### src/rtl/prescaled_event_counter_pkg.sv
// Shared definitions for the prescaled event counter bank: default divide,
// overflow mode encodings and the effective-divide helper.
package prescaled_event_counter_pkg;

    localparam int unsigned DEFAULT_DIV = 10000;

    localparam logic MODE_WRAP = 1'b0;
    localparam logic MODE_SAT  = 1'b1;

    // A divide value of zero is treated as divide-by-one so the prescaler
    // compare never needs to handle an underflowed terminal value.
    function automatic logic [31:0] div_eff_f(input logic [31:0] div);
        return (div == 32'd0) ? 32'd1 : div;
    endfunction

endpackage

### src/rtl/prescaled_counter_ch.sv
// One counter channel: prescaler, event counter and sticky overflow flag.
// Clear outranks any tick in the same cycle; enable low freezes all state.
module prescaled_counter_ch
    import prescaled_event_counter_pkg::*;
#(
    parameter int CNT_W   = 32,
    parameter int PRESC_W = 21
) (
    input  logic               clk_0,
    input  logic               i_reg_rstn,
    input  logic               i_en,
    input  logic               i_evt,
    input  logic               i_clr,
    input  logic               i_sat_mode,
    input  logic [PRESC_W-1:0] i_div_eff,
    output logic [CNT_W-1:0]   o_counter,
    output logic               o_ovf
);

    logic [PRESC_W-1:0] presc_q, presc_d;
    logic [CNT_W-1:0]   cnt_q, cnt_d;
    logic               ovf_q, ovf_d;

    logic qual;
    assign qual = i_en & i_evt & ~i_clr;

    // Next-state: clear, else prescale qualified cycles and tick the counter
    // at terminal count (>= so a lowered divide ticks on the next qualified cycle).
    always_comb begin
        presc_d = presc_q;
        cnt_d   = cnt_q;
        ovf_d   = ovf_q;
        if (i_clr) begin
            presc_d = '0;
            cnt_d   = '0;
            ovf_d   = 1'b0;
        end else if (qual) begin
            if (presc_q >= (i_div_eff - PRESC_W'(1))) begin
                presc_d = '0;
                if (cnt_q == {CNT_W{1'b1}}) begin
                    ovf_d = 1'b1;
                    cnt_d = (i_sat_mode == MODE_SAT) ? cnt_q : '0;
                end else begin
                    cnt_d = cnt_q + CNT_W'(1);
                end
            end else begin
                presc_d = presc_q + PRESC_W'(1);
            end
        end
    end

    // Channel state registers with synchronous active-low reset.
    always_ff @(posedge clk_0) begin
        if (!i_reg_rstn) begin
            presc_q <= '0;
            cnt_q   <= '0;
            ovf_q   <= 1'b0;
        end else begin
            presc_q <= presc_d;
            cnt_q   <= cnt_d;
            ovf_q   <= ovf_d;
        end
    end

    assign o_counter = cnt_q;
    assign o_ovf     = ovf_q;

endmodule

### src/rtl/prescaled_event_counter.sv
// Multi-channel prescaled event counter bank with a shared runtime divide
// and an atomic snapshot of all live counters.
module prescaled_event_counter
    import prescaled_event_counter_pkg::*;
#(
    parameter int NUM_CH  = 2,
    parameter int CNT_W   = 32,
    parameter int PRESC_W = 21
) (
    input  logic                    clk_0,
    input  logic                    i_reg_rstn,
    input  logic [NUM_CH-1:0]       i_en,
    input  logic [NUM_CH-1:0]       i_evt,
    input  logic [PRESC_W-1:0]      i_div,
    input  logic                    i_sat_mode,
    input  logic [NUM_CH-1:0]       i_clr,
    input  logic                    i_snap,
    output logic [NUM_CH*CNT_W-1:0] o_counter,
    output logic [NUM_CH*CNT_W-1:0] o_snap,
    output logic                    o_snap_vld,
    output logic [NUM_CH-1:0]       o_ovf
);

    logic [PRESC_W-1:0] div_eff;
    assign div_eff = PRESC_W'(div_eff_f(32'(i_div)));

    for (genvar k = 0; k < NUM_CH; k++) begin : g_ch
        prescaled_counter_ch #(
            .CNT_W   (CNT_W),
            .PRESC_W (PRESC_W)
        ) u_ch (
            .clk_0      (clk_0),
            .i_reg_rstn (i_reg_rstn),
            .i_en       (i_en[k]),
            .i_evt      (i_evt[k]),
            .i_clr      (i_clr[k]),
            .i_sat_mode (i_sat_mode),
            .i_div_eff  (div_eff),
            .o_counter  (o_counter[k*CNT_W +: CNT_W]),
            .o_ovf      (o_ovf[k])
        );
    end

    logic [NUM_CH*CNT_W-1:0] snap_q, snap_d;
    logic                    snap_vld_q, snap_vld_d;

    // Snapshot captures the registered (pre-update, pre-clear) counters.
    always_comb begin
        snap_d     = snap_q;
        snap_vld_d = i_snap;
        if (i_snap) begin
            snap_d = o_counter;
        end
    end

    // Snapshot registers with synchronous active-low reset.
    always_ff @(posedge clk_0) begin
        if (!i_reg_rstn) begin
            snap_q     <= '0;
            snap_vld_q <= 1'b0;
        end else begin
            snap_q     <= snap_d;
            snap_vld_q <= snap_vld_d;
        end
    end

    assign o_snap     = snap_q;
    assign o_snap_vld = snap_vld_q;

endmodule

### config.mk
export PLATFORM = ihp-sg13g2
export DESIGN_NAME = prescaled_event_counter
export DESIGN_NICKNAME = d
export VERILOG_FILES = /design/src/rtl/prescaled_event_counter_pkg.sv /design/src/rtl/prescaled_counter_ch.sv /design/src/rtl/prescaled_event_counter.sv
export SDC_FILE = /design/constraint.sdc
export NUM_CORES = 1
export LEC_CHECK = 0
export ABC_AREA = 1
export BUFFER_PORTS_ARGS = -buffer_cell sg13g2_buf_2
export CAP_MARGIN = 20
export CORE_ASPECT_RATIO = 0.5
export CORE_UTILIZATION = 50
export DETAILED_ROUTE_END_ITERATION = 10
export PLACE_DENSITY = 0.76
export SETUP_SLACK_MARGIN = 0.5
export SYNTH_ARGS = -nofsm -noshare
export SYNTH_HDL_FRONTEND = slang
export SYNTH_SLANG_ARGS = --single-unit
### constraint.sdc
create_clock -name clk_0 -period 2.97 [get_ports clk_0]
set_input_delay 0.594 -clock clk_0 [delete_from_list [all_inputs] [get_ports clk_0]]
set_output_delay 0.594 -clock clk_0 [all_outputs]
set_load 0.02 [all_outputs]
## Yosys cells after proc, flatten, opt, wreduce, memory -nomap -nowiden

Index checks and enable logic that the tools add are counted.

| storage, ports and cells | value |
|---|---|
| register bits after elaboration | 173 |
| bits of input ports | 31 |
| output and inout bits | 131 |
| word-level logic and storage cells | 39 |

| operators by class | value |
|---|---|
| add/sub/neg operators | 5 |
| order comparisons | 2 |
| equal/unequal tests | 4 |
| muxes and demuxes | 6 |
| bitwise gates (word level) | 7 |
| reductions and logical operators | 7 |

Operators with widths:

| kind | count |
|---|---|
| $mux W32 | 3 |
| $add A32 B1 Y32 const B | 2 |
| $eq A32 B32 Y1 const B | 2 |
| $mux W21 | 3 |
| $add A21 B1 Y21 const B | 2 |
| $ge A21 B21 Y1 | 2 |
| $logic_not A21 Y1 | 1 |
| $sub A21 B1 Y21 const B | 1 |
| $reduce_and A3 Y1 | 4 |
| $and A1 B1 Y1 | 4 |
| $ne A2 B2 Y1 const B | 2 |
| $reduce_or A2 Y1 | 2 |
| $not A1 Y1 | 3 |

## Depth between registers and ports, before layout

Gate-level depths: netlist (run 1).

| logic depth | value |
|---|---|
| depth in word-level cells | 5 |
| depth in mapped cells | 32 |
| mapped depth without buffers | 31 |

## By module

A second synthesis (run 1) with hierarchy kept.

| second synthesis, totals | value |
|---|---|
| cells, all modules | 1364 |
| area total of the unflattened synthesis | 18905.7 sq um |

Modules (own cells, without submodules):

| module | instances | cells each | area an instance (sq um) | seq. area each (sq um) |
|---|---|---|---|---|
| prescaled_counter_ch | 2 | 531 | 6782.1 | 2645.4 |
| prescaled_event_counter | 1 | 302 | 5341.6 | 3184.3 |

## Worst setup path after synthesis (run 1)

No wires, ideal clock.

| path | value |
|---|---|
| path type | input to register |
| start | in i_div[1] |
| end | reg g_ch[0].u_ch.cnt_q[20] |
| setup time | 0.121 ns |
| arrival | 2.963 ns |
| data required time | 2.849 ns |
| slack | -0.114 ns |
| stages on the path | 27 |
| buffers on the path | 3 |
| cells stage by stage | buf_2 > nor2_1 > and2_1 > nand2_1 > nor2_1 > nor2_1 > nand3_1 > inv_1 > nand2_1 > nor2b_1 > nand3b_1 > nor2_1 > nand2_1 > nor2_1 > a21oi_1 > nor2_1 > nand2_1 > o21ai_1 > nor2b_1 > nor2_1 > a21oi_1 > buf_2 > nand2_2 > inv_8 > buf_16 > nor2_2 > nor2_1 |

| between the ends | value |
|---|---|
| cells in the longest elaborated chain, start to end | 5 |

Ends and longest elaborated chain:

| item | line | RTL |
|---|---|---|
| start, declared | prescaled_event_counter.sv:14 | `input logic [PRESC_W-1:0] i_div,` |
| $logic_not A21 Y1 | prescaled_event_counter_pkg.sv:13 | `return (div == 32'd0) ? 32'd1 : div;` |
| $mux W21 * | prescaled_event_counter_pkg.sv:13 |  |
| $sub A21 B1 Y21 * | prescaled_counter_ch.sv:38 | `if (presc_q >= (i_div_eff - PRESC_W'(1))) begin` |
| $ge A21 B21 Y1 * | prescaled_counter_ch.sv:38 |  |
| $reduce_and A3 Y1 (no line) * | -- |  |
| end signal, assigned | prescaled_counter_ch.sv:60 | `cnt_q <= cnt_d;` |
| end, declared | prescaled_counter_ch.sv:21 | `logic [CNT_W-1:0] cnt_q, cnt_d;` |

Every way passes the cells marked *; elsewhere a longest branch is shown, timed or not.
A chain may end at the register's enable or synchronous reset.

## Worst setup path after layout (run 1)

| path | value |
|---|---|
| start | reg g_ch[0].u_ch.cnt_q[1] |
| end | reg g_ch[0].u_ch.cnt_q[16] |

| between the ends | value |
|---|---|
| cells in the longest elaborated chain, start to end | 3 |
| elaborated cells between the ends (all ways) | 5 |
| classes of those cells | 1 x add/sub; 2 x eq/ne; 1 x mux; 1 x reduce/logical |

Ends and longest elaborated chain:

| item |
|---|
| branches (longest 3 deep; another with $add A32 B1 Y32) |

Several ways; the timed one is not identified.

==> impl_metrics.tcl, run 1 <==
set metrics [dict create \
    die_h_um 166 \
    dpl.cell_count 1613 \
    start_kind "flip-flop" \
    grt_pass1_vias 9942 \
    crit_slowest_cell "dfrbpq_2" \
    drive_above_1_share 0.284 \
    cp.arrival_ns 3.62 \
    grt_pass1_wl_um 65300 \
    antenna_found_initial 0 \
    grt_use_total 0.108 \
    leakage_nw 721 \
    synth_top_area_frac 0.492 \
    stdcell_count 1890 \
    fmax_mhz 298 \
    max_stage_delay_ns 0.20 \
    syn_avg_cell_area_um2 14.2 \
    ys_warn_count 1 \
    gp_congestion 0.499 \
    rsz0062_at_grt "yes" \
    wl_um 48000 \
    yosysUniqueCellTypes 27 \
    design_area_mm2 0.0257 \
    crit_family "buffers and inverters" \
    period_needed_ns 3.35 \
    firstDrtPassIters 5 \
    initial_utilization 0.511 \
    clk_latency_ns 0.38 \
    synth_cells 1214 \
    drc 0 \
    reg2reg_slack_ns -0.38 \
    hold_slack_ns 0.309 \
    synth_area_mm2 0.0172 \
    wire_per_inst_um 25.4 \
    cts.sinks 173 \
    cts_tree "built" \
    power.density_mw_per_mm2 231 \
    die_area_mm2 0.0494 \
    skew_ns 0.0102 \
    drtIter0Drc 919 \
    crit_buf_inv 23 \
    io_pins 162 \
    yosys.area.top_type "dfrbpq_1" \
    dp_hpwl_um 28800 \
    htreeDepth 5 \
    cpMostUsedCell "buf_1" \
    antenna_left 0 \
    overflow 0 \
    outcome "finished, violations left" \
    rows 34 \
    hold_class "flip-flop to flip-flop" \
    area_growth_pct 49.5 \
    crit_type "flip-flop to flip-flop" \
    cts_root_buffer "buf_8" \
    synthTopCellsByArea "dfrbpq_1 49%, nand2_1 8.1%, a21oi_1 7.0%" \
    finalWorstSetupSlack_ns -0.384 \
    crit_fanout 3 \
    cts_hold_buf 0 \
    pre_cts_ws_ns -0.149 \
    ys_seq_elements 173 \
    ys_seq_area_frac 0.492 \
    drv_fanout 1 \
    place_area_mm2 0.0208 \
    crit_required_ns 3.23 \
    die_w_um 297 \
    finalNetCount 1910 \
    grt_max_degree 17 \
    io_buffers 161 \
    cts_buffers 49 \
    end_kind "flip-flop" \
    clk_pin_slew_ns 0.03 \
    fin_crit_sh 1.13 \
    tightest_slew_ns 0.388 \
    maxSlewHeadroom 0.845 \
    cts.path.max_buffers 3 \
    tapCellCount 0 \
    final_hold_viol_count 0 \
    setup_viol 33 \
    num_antenna_cells 0 \
    dr_total_vias 10882 \
    maxCapViolations 0 \
    via_per_inst 5.76 \
    violations "fanout limit, setup timing" \
    finalMaxSlewViolations 0 \
    core_area_mm2 0.0337 \
    vdd_drop_max_uv 4830 \
]
==> cells in the mapped netlist <==
cell type and n:
tiehi 1, nor3_1 29, buf_4 5, nor3_2 6, nor4_1 3, buf_1 52, buf_2 2, nand2_1 193
o21ai_1 107, nor2_1 155, xnor2_1 45, inv_8 1, a22oi_1 15, nand2_2 1, a221oi_1 12, nand4_1 14
nand3_1 59, nand2b_1 16, nor2_2 20, xor2_1 2, buf_16 2, nand3b_1 4, a21oi_1 133, inv_1 154
and2_1 4, dfrbpq_1 173, nor2b_1 6
==> layout make-up <==
cell class	count	area, um2
flip-flops and latches	173	8480
multi-input cells	824	8150
fillers	1293	7940
repair buffers	503	5390
clock buffers	49	1500
tie cells	173	1260
inverters	155	880
clock inverters	13	70.8
==> where the power goes <==
part	switching [mW]	total [mW]	internal [mW]
Combinational	0.187	0.292	0.105
Clock	0.820	2.43	1.61
Sequential	0.0154	3.22	3.20
Total	1.02	5.94	4.92
==> worst reg2reg max path, delay by kind of cell (launching register included) <==
kind / cells / stage delay (ns)
xor+xnor: 1 / 0.11
buf+inv: 23 / 1.82
flops: 1 / 0.20
simple gates: 10 / 1.13
==> routing by layer <==
| layer | GRT usage | share of wire | wire, um | vias up |
|---|---|---|---|---|
| Metal5 | 0 | 0.00050 | 24 | - |
| Metal4 | 0.0119 | 0.11 | 5280 | 12 |
| Metal3 | 0.140 | 0.34 | 16100 | 629 |
| Metal2 | 0.299 | 0.55 | 26500 | 4980 |
| Metal1 | - | - | - | 5261 |
==> logic make-up (layout without fill, tap and decap cells) <==
family	count (synthesis)	in the layout	synth area share
compound gates	267	267	0.146
xor+xnor	47	47	0.0396
buf+inv	216	720	0.0822
flops	173	173	0.492
other cells	1	173	0.000422
simple gates	510	510	0.239
==> through the flow <==
stage           util  TNS (ns)  power, mW
5_1_grt        0.764    -16.43       6.09
4_1_cts        0.702         0       5.88
2_1_floorplan      -         0       3.39
3_5_place_dp   0.617     -7.56       3.48
3_3_place_gp   0.617   -0.0854       3.48
6_report       0.764     -9.40       5.94
==> worst paths after layout <==
kind	startpoint	end	cells past startpoint
max	g_ch[0].u_ch.o_counter[1]	g_ch[0].u_ch.o_counter[16]	34
min	g_ch[1].u_ch.o_counter[26]	g_ch[1].u_ch.o_counter[26]	2
max reg2reg	g_ch[0].u_ch.o_counter[1]	g_ch[0].u_ch.o_counter[16]	34
min reg2reg	g_ch[1].u_ch.o_counter[26]	g_ch[1].u_ch.o_counter[26]	2
==> cells in the final DEF, fill, tap and decap left out, types with 16 or more instances in the layout <==
| master | n |
|---|---|
| nand2_1 | 125 |
| nor2_1 | 87 |
| a21oi_2 | 22 |
| buf_8 | 76 |
| buf_1 | 250 |
| tiehi | 173 |
| nor3_2 | 32 |
| buf_2 | 191 |
| xnor2_1 | 45 |
| a21oi_1 | 111 |
| dfrbpq_1 | 168 |
| buf_16 | 34 |
| inv_1 | 154 |
| o21ai_1 | 107 |
| nor2_2 | 88 |
| nand3_1 | 59 |
| nand2b_1 | 16 |
| nand2_2 | 69 |
==> registers in the layout (all words and copies together), names as in the netlist <==
register	cells
g_ch.u_ch.o_counter	64
g_ch.u_ch.presc_q	42
o_snap	64
o_snap_vld	1
g_ch.u_ch.o_ovf	2
==> repair_timing <==
action | CTS | global route
pin swaps | 42 | 92
setup buffers | 137 | 78
gates resized for setup | 52 | 239
setup endpoints to repair | 108 | 108
Note: power is estimated with default switching activity, not from simulation.
==> run 2, diff against run 1 <==
Settings changed: PLACE_DENSITY 0.76 to 0.72.
==> impl_metrics.tcl, run 2 (synthesized netlist as in run 1, its figures left out) <==
set metrics [dict create \
    grt_max_degree 17 \
    crit_required_ns 3.22 \
    io_pins 162 \
    io_buffers 161 \
    dpl.cell_count 1628 \
    stdcell_count 1999 \
    comb_power_share 0.053 \
    wire_per_inst_um 26.7 \
    finalNetCount 2019 \
    antenna_left 0 \
    dp_hpwl_um 29000 \
    switchingPower_mw 1.05 \
    power.density_mw_per_mm2 224 \
    crit_fanout 3 \
    die_h_um 166 \
    wl_um 53300 \
    overflow 0 \
    hold_class "flip-flop to flip-flop" \
    antenna_found_initial 0 \
    grt_pass1_wl_um 70700 \
    area_growth_pct 54.8 \
    final_common_cell "buf_1" \
    gp_congestion 0.498 \
    start_kind "flip-flop" \
    grt_use_total 0.119 \
    vdd_drop_max_uv 4460 \
    drive_above_1_share 0.299 \
    violations "fanout limit, setup timing" \
    via_per_inst 5.86 \
    die_w_um 297 \
    cpMostUsedCell "buf_2" \
    finalWorstSetupSlack_ns -0.431 \
    clk_latency_ns 0.38 \
    end_kind "flip-flop" \
    outcome "finished, violations left" \
    cts_root_buffer "buf_8" \
    seqPwrFrac 0.538 \
    maxSlewHeadroom 0.803 \
    leakage_nw 667 \
    crit_slowest_cell "dfrbpq_2" \
    crit_type "flip-flop to flip-flop" \
    clkPwrFrac 0.409 \
    cts.sinks 173 \
    cp.arrival_ns 3.65 \
    final_util 0.791 \
    firstDrtPassIters 5 \
    final_cell_mix "329 x buf_1, 222 x buf_2, 173 x tiehi" \
    swShare 0.175 \
    die_area_mm2 0.0494 \
    tapCellCount 0 \
    skew_ns 0.0150 \
    rows 34 \
    htreeDepth 5 \
    cts.path.max_buffers 3 \
    drv_fanout 1 \
    rsz0062_at_grt "yes" \
    finalMaxSlewViolations 0 \
    drtIter0Drc 1074 \
    rr_worst_depth 41 \
    final_hold_viol_count 0 \
    dr_total_vias 11717 \
    cts_buffers 49 \
    fillCellCount 1288 \
    drc 0 \
    num_antenna_cells 0 \
    max_stage_delay_ns 0.20 \
    tightest_slew_ns 0.493 \
    cts_hold_buf 0 \
    cts_tree "built" \
    period_needed_ns 3.40 \
    setup_viol 38 \
    grt_pass1_vias 10507 \
    clk_pin_slew_ns 0.04 \
    fin_crit_sh 1.15 \
    whs_path_depth 2 \
    core_area_mm2 0.0337 \
    fmax_mhz 294 \
    initial_utilization 0.511 \
    maxCapViolations 0 \
    p_int_mw 4.93 \
]
-- run 2: cell count changes in the layout (fill, tap and decap cells not counted), sizes merged --
cell / delta
buf: +109
-- run 2: power by group through the flow --
stage / sequential, mW / clock [mW] / combinational, mW
after global routing: 3.22 / 2.56 / 0.346
after CTS: 3.22 / 2.42 / 0.256
after detailed placement: 3.24 / 0 / 0.244
after global placement: 3.24 / 0 / 0.239
after floorplan: 3.26 / 0 / 0.126
final: 3.22 / 2.44 / 0.319
-- run 2: stage by stage --
stage	power, mW	cell area [um2]	hold slack [ns]	setup TNS [ns]	setup WS (ns)
after floorplan	3.39	18900	0.260	0	0.00311
after global placement	3.48	20800	0.292	-2.56	-0.0825
after detailed placement	3.49	20800	0.295	-10.20	-0.226
after CTS	5.89	24800	0.307	0	0.0925
after global routing	6.12	26600	0.335	-23.86	-0.527
final	5.98	26600	0.303	-8.60	-0.431
-- run 2: final timing paths --
kind                             start                        end  slack [ns]
max          g_ch[1].u_ch.o_counter[1]  g_ch[1].u_ch.o_counter[7]       -0.43
min                 g_ch[0].u_ch.o_ovf         g_ch[0].u_ch.o_ovf        0.30
max reg2reg  g_ch[1].u_ch.o_counter[1]  g_ch[1].u_ch.o_counter[7]       -0.43
min reg2reg         g_ch[0].u_ch.o_ovf         g_ch[0].u_ch.o_ovf        0.30
-- run 2: layer usage --
metal / GRT usage / up-vias / wire length, um
Metal5: 0 / - / 92
Metal2: 0.326 / 5337 / 27600
Metal3: 0.146 / 873 / 17700
Metal4: 0.0253 / 28 / 7870
Metal1: - / 5479 / -
-- run 2: critical path: cells and delay by family (launching register included) --
kind / cells / cell delay, ns
DFF: 1 / 0.20
xor gates and xnor gates: 1 / 0.11
AOI/OAI and AO/OA: 1 / 0.09
and+or+nand+nor: 7 / 0.53
buffers and inverters: 32 / 2.35
-- run 2: layout make-up --
class	count	area [um2]	area share
Sequential cell	173	8490	0.318
Multi-Input combinational cell	824	8270	0.310
Clock inverter	13	70.8	0.00266
Clock buffer	49	1500	0.0564
Inverter	155	882	0.0331
Tie cell	173	1260	0.0471
Timing Repair Buffer	612	6180	0.232
-- run 2: repair_timing --
item,CTS,global route
gates resized for setup,137,213
setup buffers,206,103
setup endpoints to repair,108,108
hold endpoints to repair,0,0
pin swaps,76,105
==> run 3, diff against run 2 <==
Settings changed: PLACE_DENSITY 0.72 to 0.69.
Clock period 2.97 ns to 3.6 ns, I/O delays scaled along.
==> impl_metrics.tcl, run 3 (synthesized netlist as in run 1, its figures left out) <==
set metrics [dict create \
    path_cells "nand3_1 > nor3_2 > nand4_1 > nor3_2 > nand4_1 > nor3_2 > nand4_1 > nor3_2 > nand4_1 > nor3_2 > nand4_1 > nor3_2 > nand4_1 > buf_2 > buf_1 > buf_1 > nand3_1 > nand2_1 > nor2_1" \
    io_pins 162 \
    wire_per_inst_um 21.2 \
    grt_use_total 0.0928 \
    clk_latency_ns 0.37 \
    area_growth_pct 30.0 \
    dpl.cell_count 1576 \
    overflow 0 \
    clkPwrFrac 0.410 \
    grt_pass1_vias 8892 \
    drive_above_1_share 0.184 \
    period_needed_ns 2.91 \
    antenna_left 0 \
    seqPwrFrac 0.549 \
    total_power_mw 4.83 \
    cts.sinks 173 \
    p_int_mw 4.03 \
    violations "fanout limit" \
    end_kind "flip-flop" \
    antenna_found_initial 0 \
    die_area_mm2 0.0494 \
    dr_total_vias 8999 \
    drv_fanout 1 \
    finalMaxSlewViolations 0 \
    vdd_drop_max_uv 4460 \
    leakage_nw 814 \
    drc 0 \
    grt_max_degree 17 \
    cts_tree "built" \
    reg2reg_slack_ns 0.69 \
    comb_power_share 0.041 \
    cts.path.max_buffers 3 \
    outcome "finished, violations left" \
    fmax_mhz 343 \
    power.density_mw_per_mm2 216 \
    final_common_cell "nand2_1" \
    die_h_um 166 \
    max_stage_delay_ns 0.24 \
    fin_setup_tns_ns 0 \
    tapCellCount 0 \
    crit_required_ns 3.85 \
    core_area_mm2 0.0337 \
    crit_fanout 6 \
    maxCapViolations 0 \
    setup_viol 0 \
    finalWorstSetupSlack_ns 0.686 \
    cts_buffers 49 \
    tightest_slew_ns 0.370 \
    pre_cts_ws_ns 0.0276 \
    start_kind "flip-flop" \
    io_buffers 161 \
    fillCellCount 1759 \
    finalNetCount 1707 \
    stdcell_count 1687 \
    final_cell_mix "186 x nand2_1, 175 x buf_2, 173 x tiehi" \
    maxSlewHeadroom 0.853 \
    htreeDepth 5 \
    rsz0062_at_grt "yes" \
    drtIter0Drc 529 \
    switchingPower_mw 0.800 \
    firstDrtPassIters 4 \
    wl_um 35700 \
    clk_pin_slew_ns 0.03 \
    die_w_um 297 \
    crit_type "flip-flop to flip-flop" \
    cts_root_buffer "buf_8" \
    final_hold_viol_count 0 \
    gp_congestion 0.507 \
    via_per_inst 5.33 \
    skew_ns 0.00699 \
    dp_hpwl_um 27300 \
    fin_crit_sh 0.809 \
    cp.arrival_ns 3.16 \
    grt_pass1_wl_um 56800 \
    crit_slowest_cell "dfrbpq_1" \
    rows 34 \
    swShare 0.165 \
    hold_class "flip-flop to flip-flop" \
    initial_utilization 0.511 \
    num_antenna_cells 0 \
]
## run 3: cell count changes in the layout (fill, tap and decap cells not counted), sizes merged
cell,delta
buf,-312
## run 3: stage by stage
stage	util	hold slack (ns)	instance area [um2]
after floorplan	-	0.260	18500
final	0.665	0.304	22400
after detailed placement	0.601	0.295	20200
after global placement	0.601	0.293	20200
after CTS	0.651	0.310	21900
after global routing	0.665	0.329	22400
## run 3: layout make-up
| type | instances | area, um2 | share of cell area |
|---|---|---|---|
| sequential | 173 | 8480 | 0.379 |
| tie | 173 | 1260 | 0.0561 |
| clock buffer | 49 | 1500 | 0.0672 |
| clock inverter | 13 | 70.8 | 0.00316 |
| multi-input combinational | 824 | 7480 | 0.334 |
| inverter | 155 | 860 | 0.0384 |
| timing repair buffer | 300 | 2730 | 0.122 |
## run 3: metal layers
layer	wire length (um)	global-route usage	part of all wire
Metal4	922	0	0.026
Metal5	0	0	0
Metal3	13700	0.131	0.38
Metal2	21100	0.253	0.59
## run 3: critical path, delay by kind of cell (launching register included)
family                 cells  cell delay [ns]
buffers and inverters      3             0.32
DFF                        1             0.24
and+or+nand+nor           16             2.24
## run 3: power groups by stage
stage / clock network (mW) / registers [mW] / logic, mW
after floorplan: 0 / 2.69 / 0.0972
after global placement: 0 / 2.67 / 0.187
after detailed placement: 0 / 2.68 / 0.190
after CTS: 2.01 / 2.65 / 0.191
after global routing: 2.10 / 2.65 / 0.220
final: 1.98 / 2.65 / 0.197
## run 3: path summary, 6_finish.rpt
kind / start / cells past startpoint / end
setup / recovery: g_ch[0].u_ch.o_counter[2] / 19 / g_ch[0].u_ch.o_counter[16]
hold / removal: g_ch[0].u_ch.o_ovf / 2 / g_ch[0].u_ch.o_ovf
setup reg to reg: g_ch[0].u_ch.o_counter[2] / 19 / g_ch[0].u_ch.o_counter[16]
hold reg to reg: g_ch[0].u_ch.o_ovf / 2 / g_ch[0].u_ch.o_ovf
## run 3: repair_timing
item / 4_1_cts / 5_1_grt
gates resized for setup: 8 / 49
gates cloned: 0 / 0
setup buffers: 12 / 37
pin swaps: 13 / 40
hold buffers: 0 / 0
endpoints found under the setup margin: 89 / 108
endpoints found under the hold margin: 0 / 0
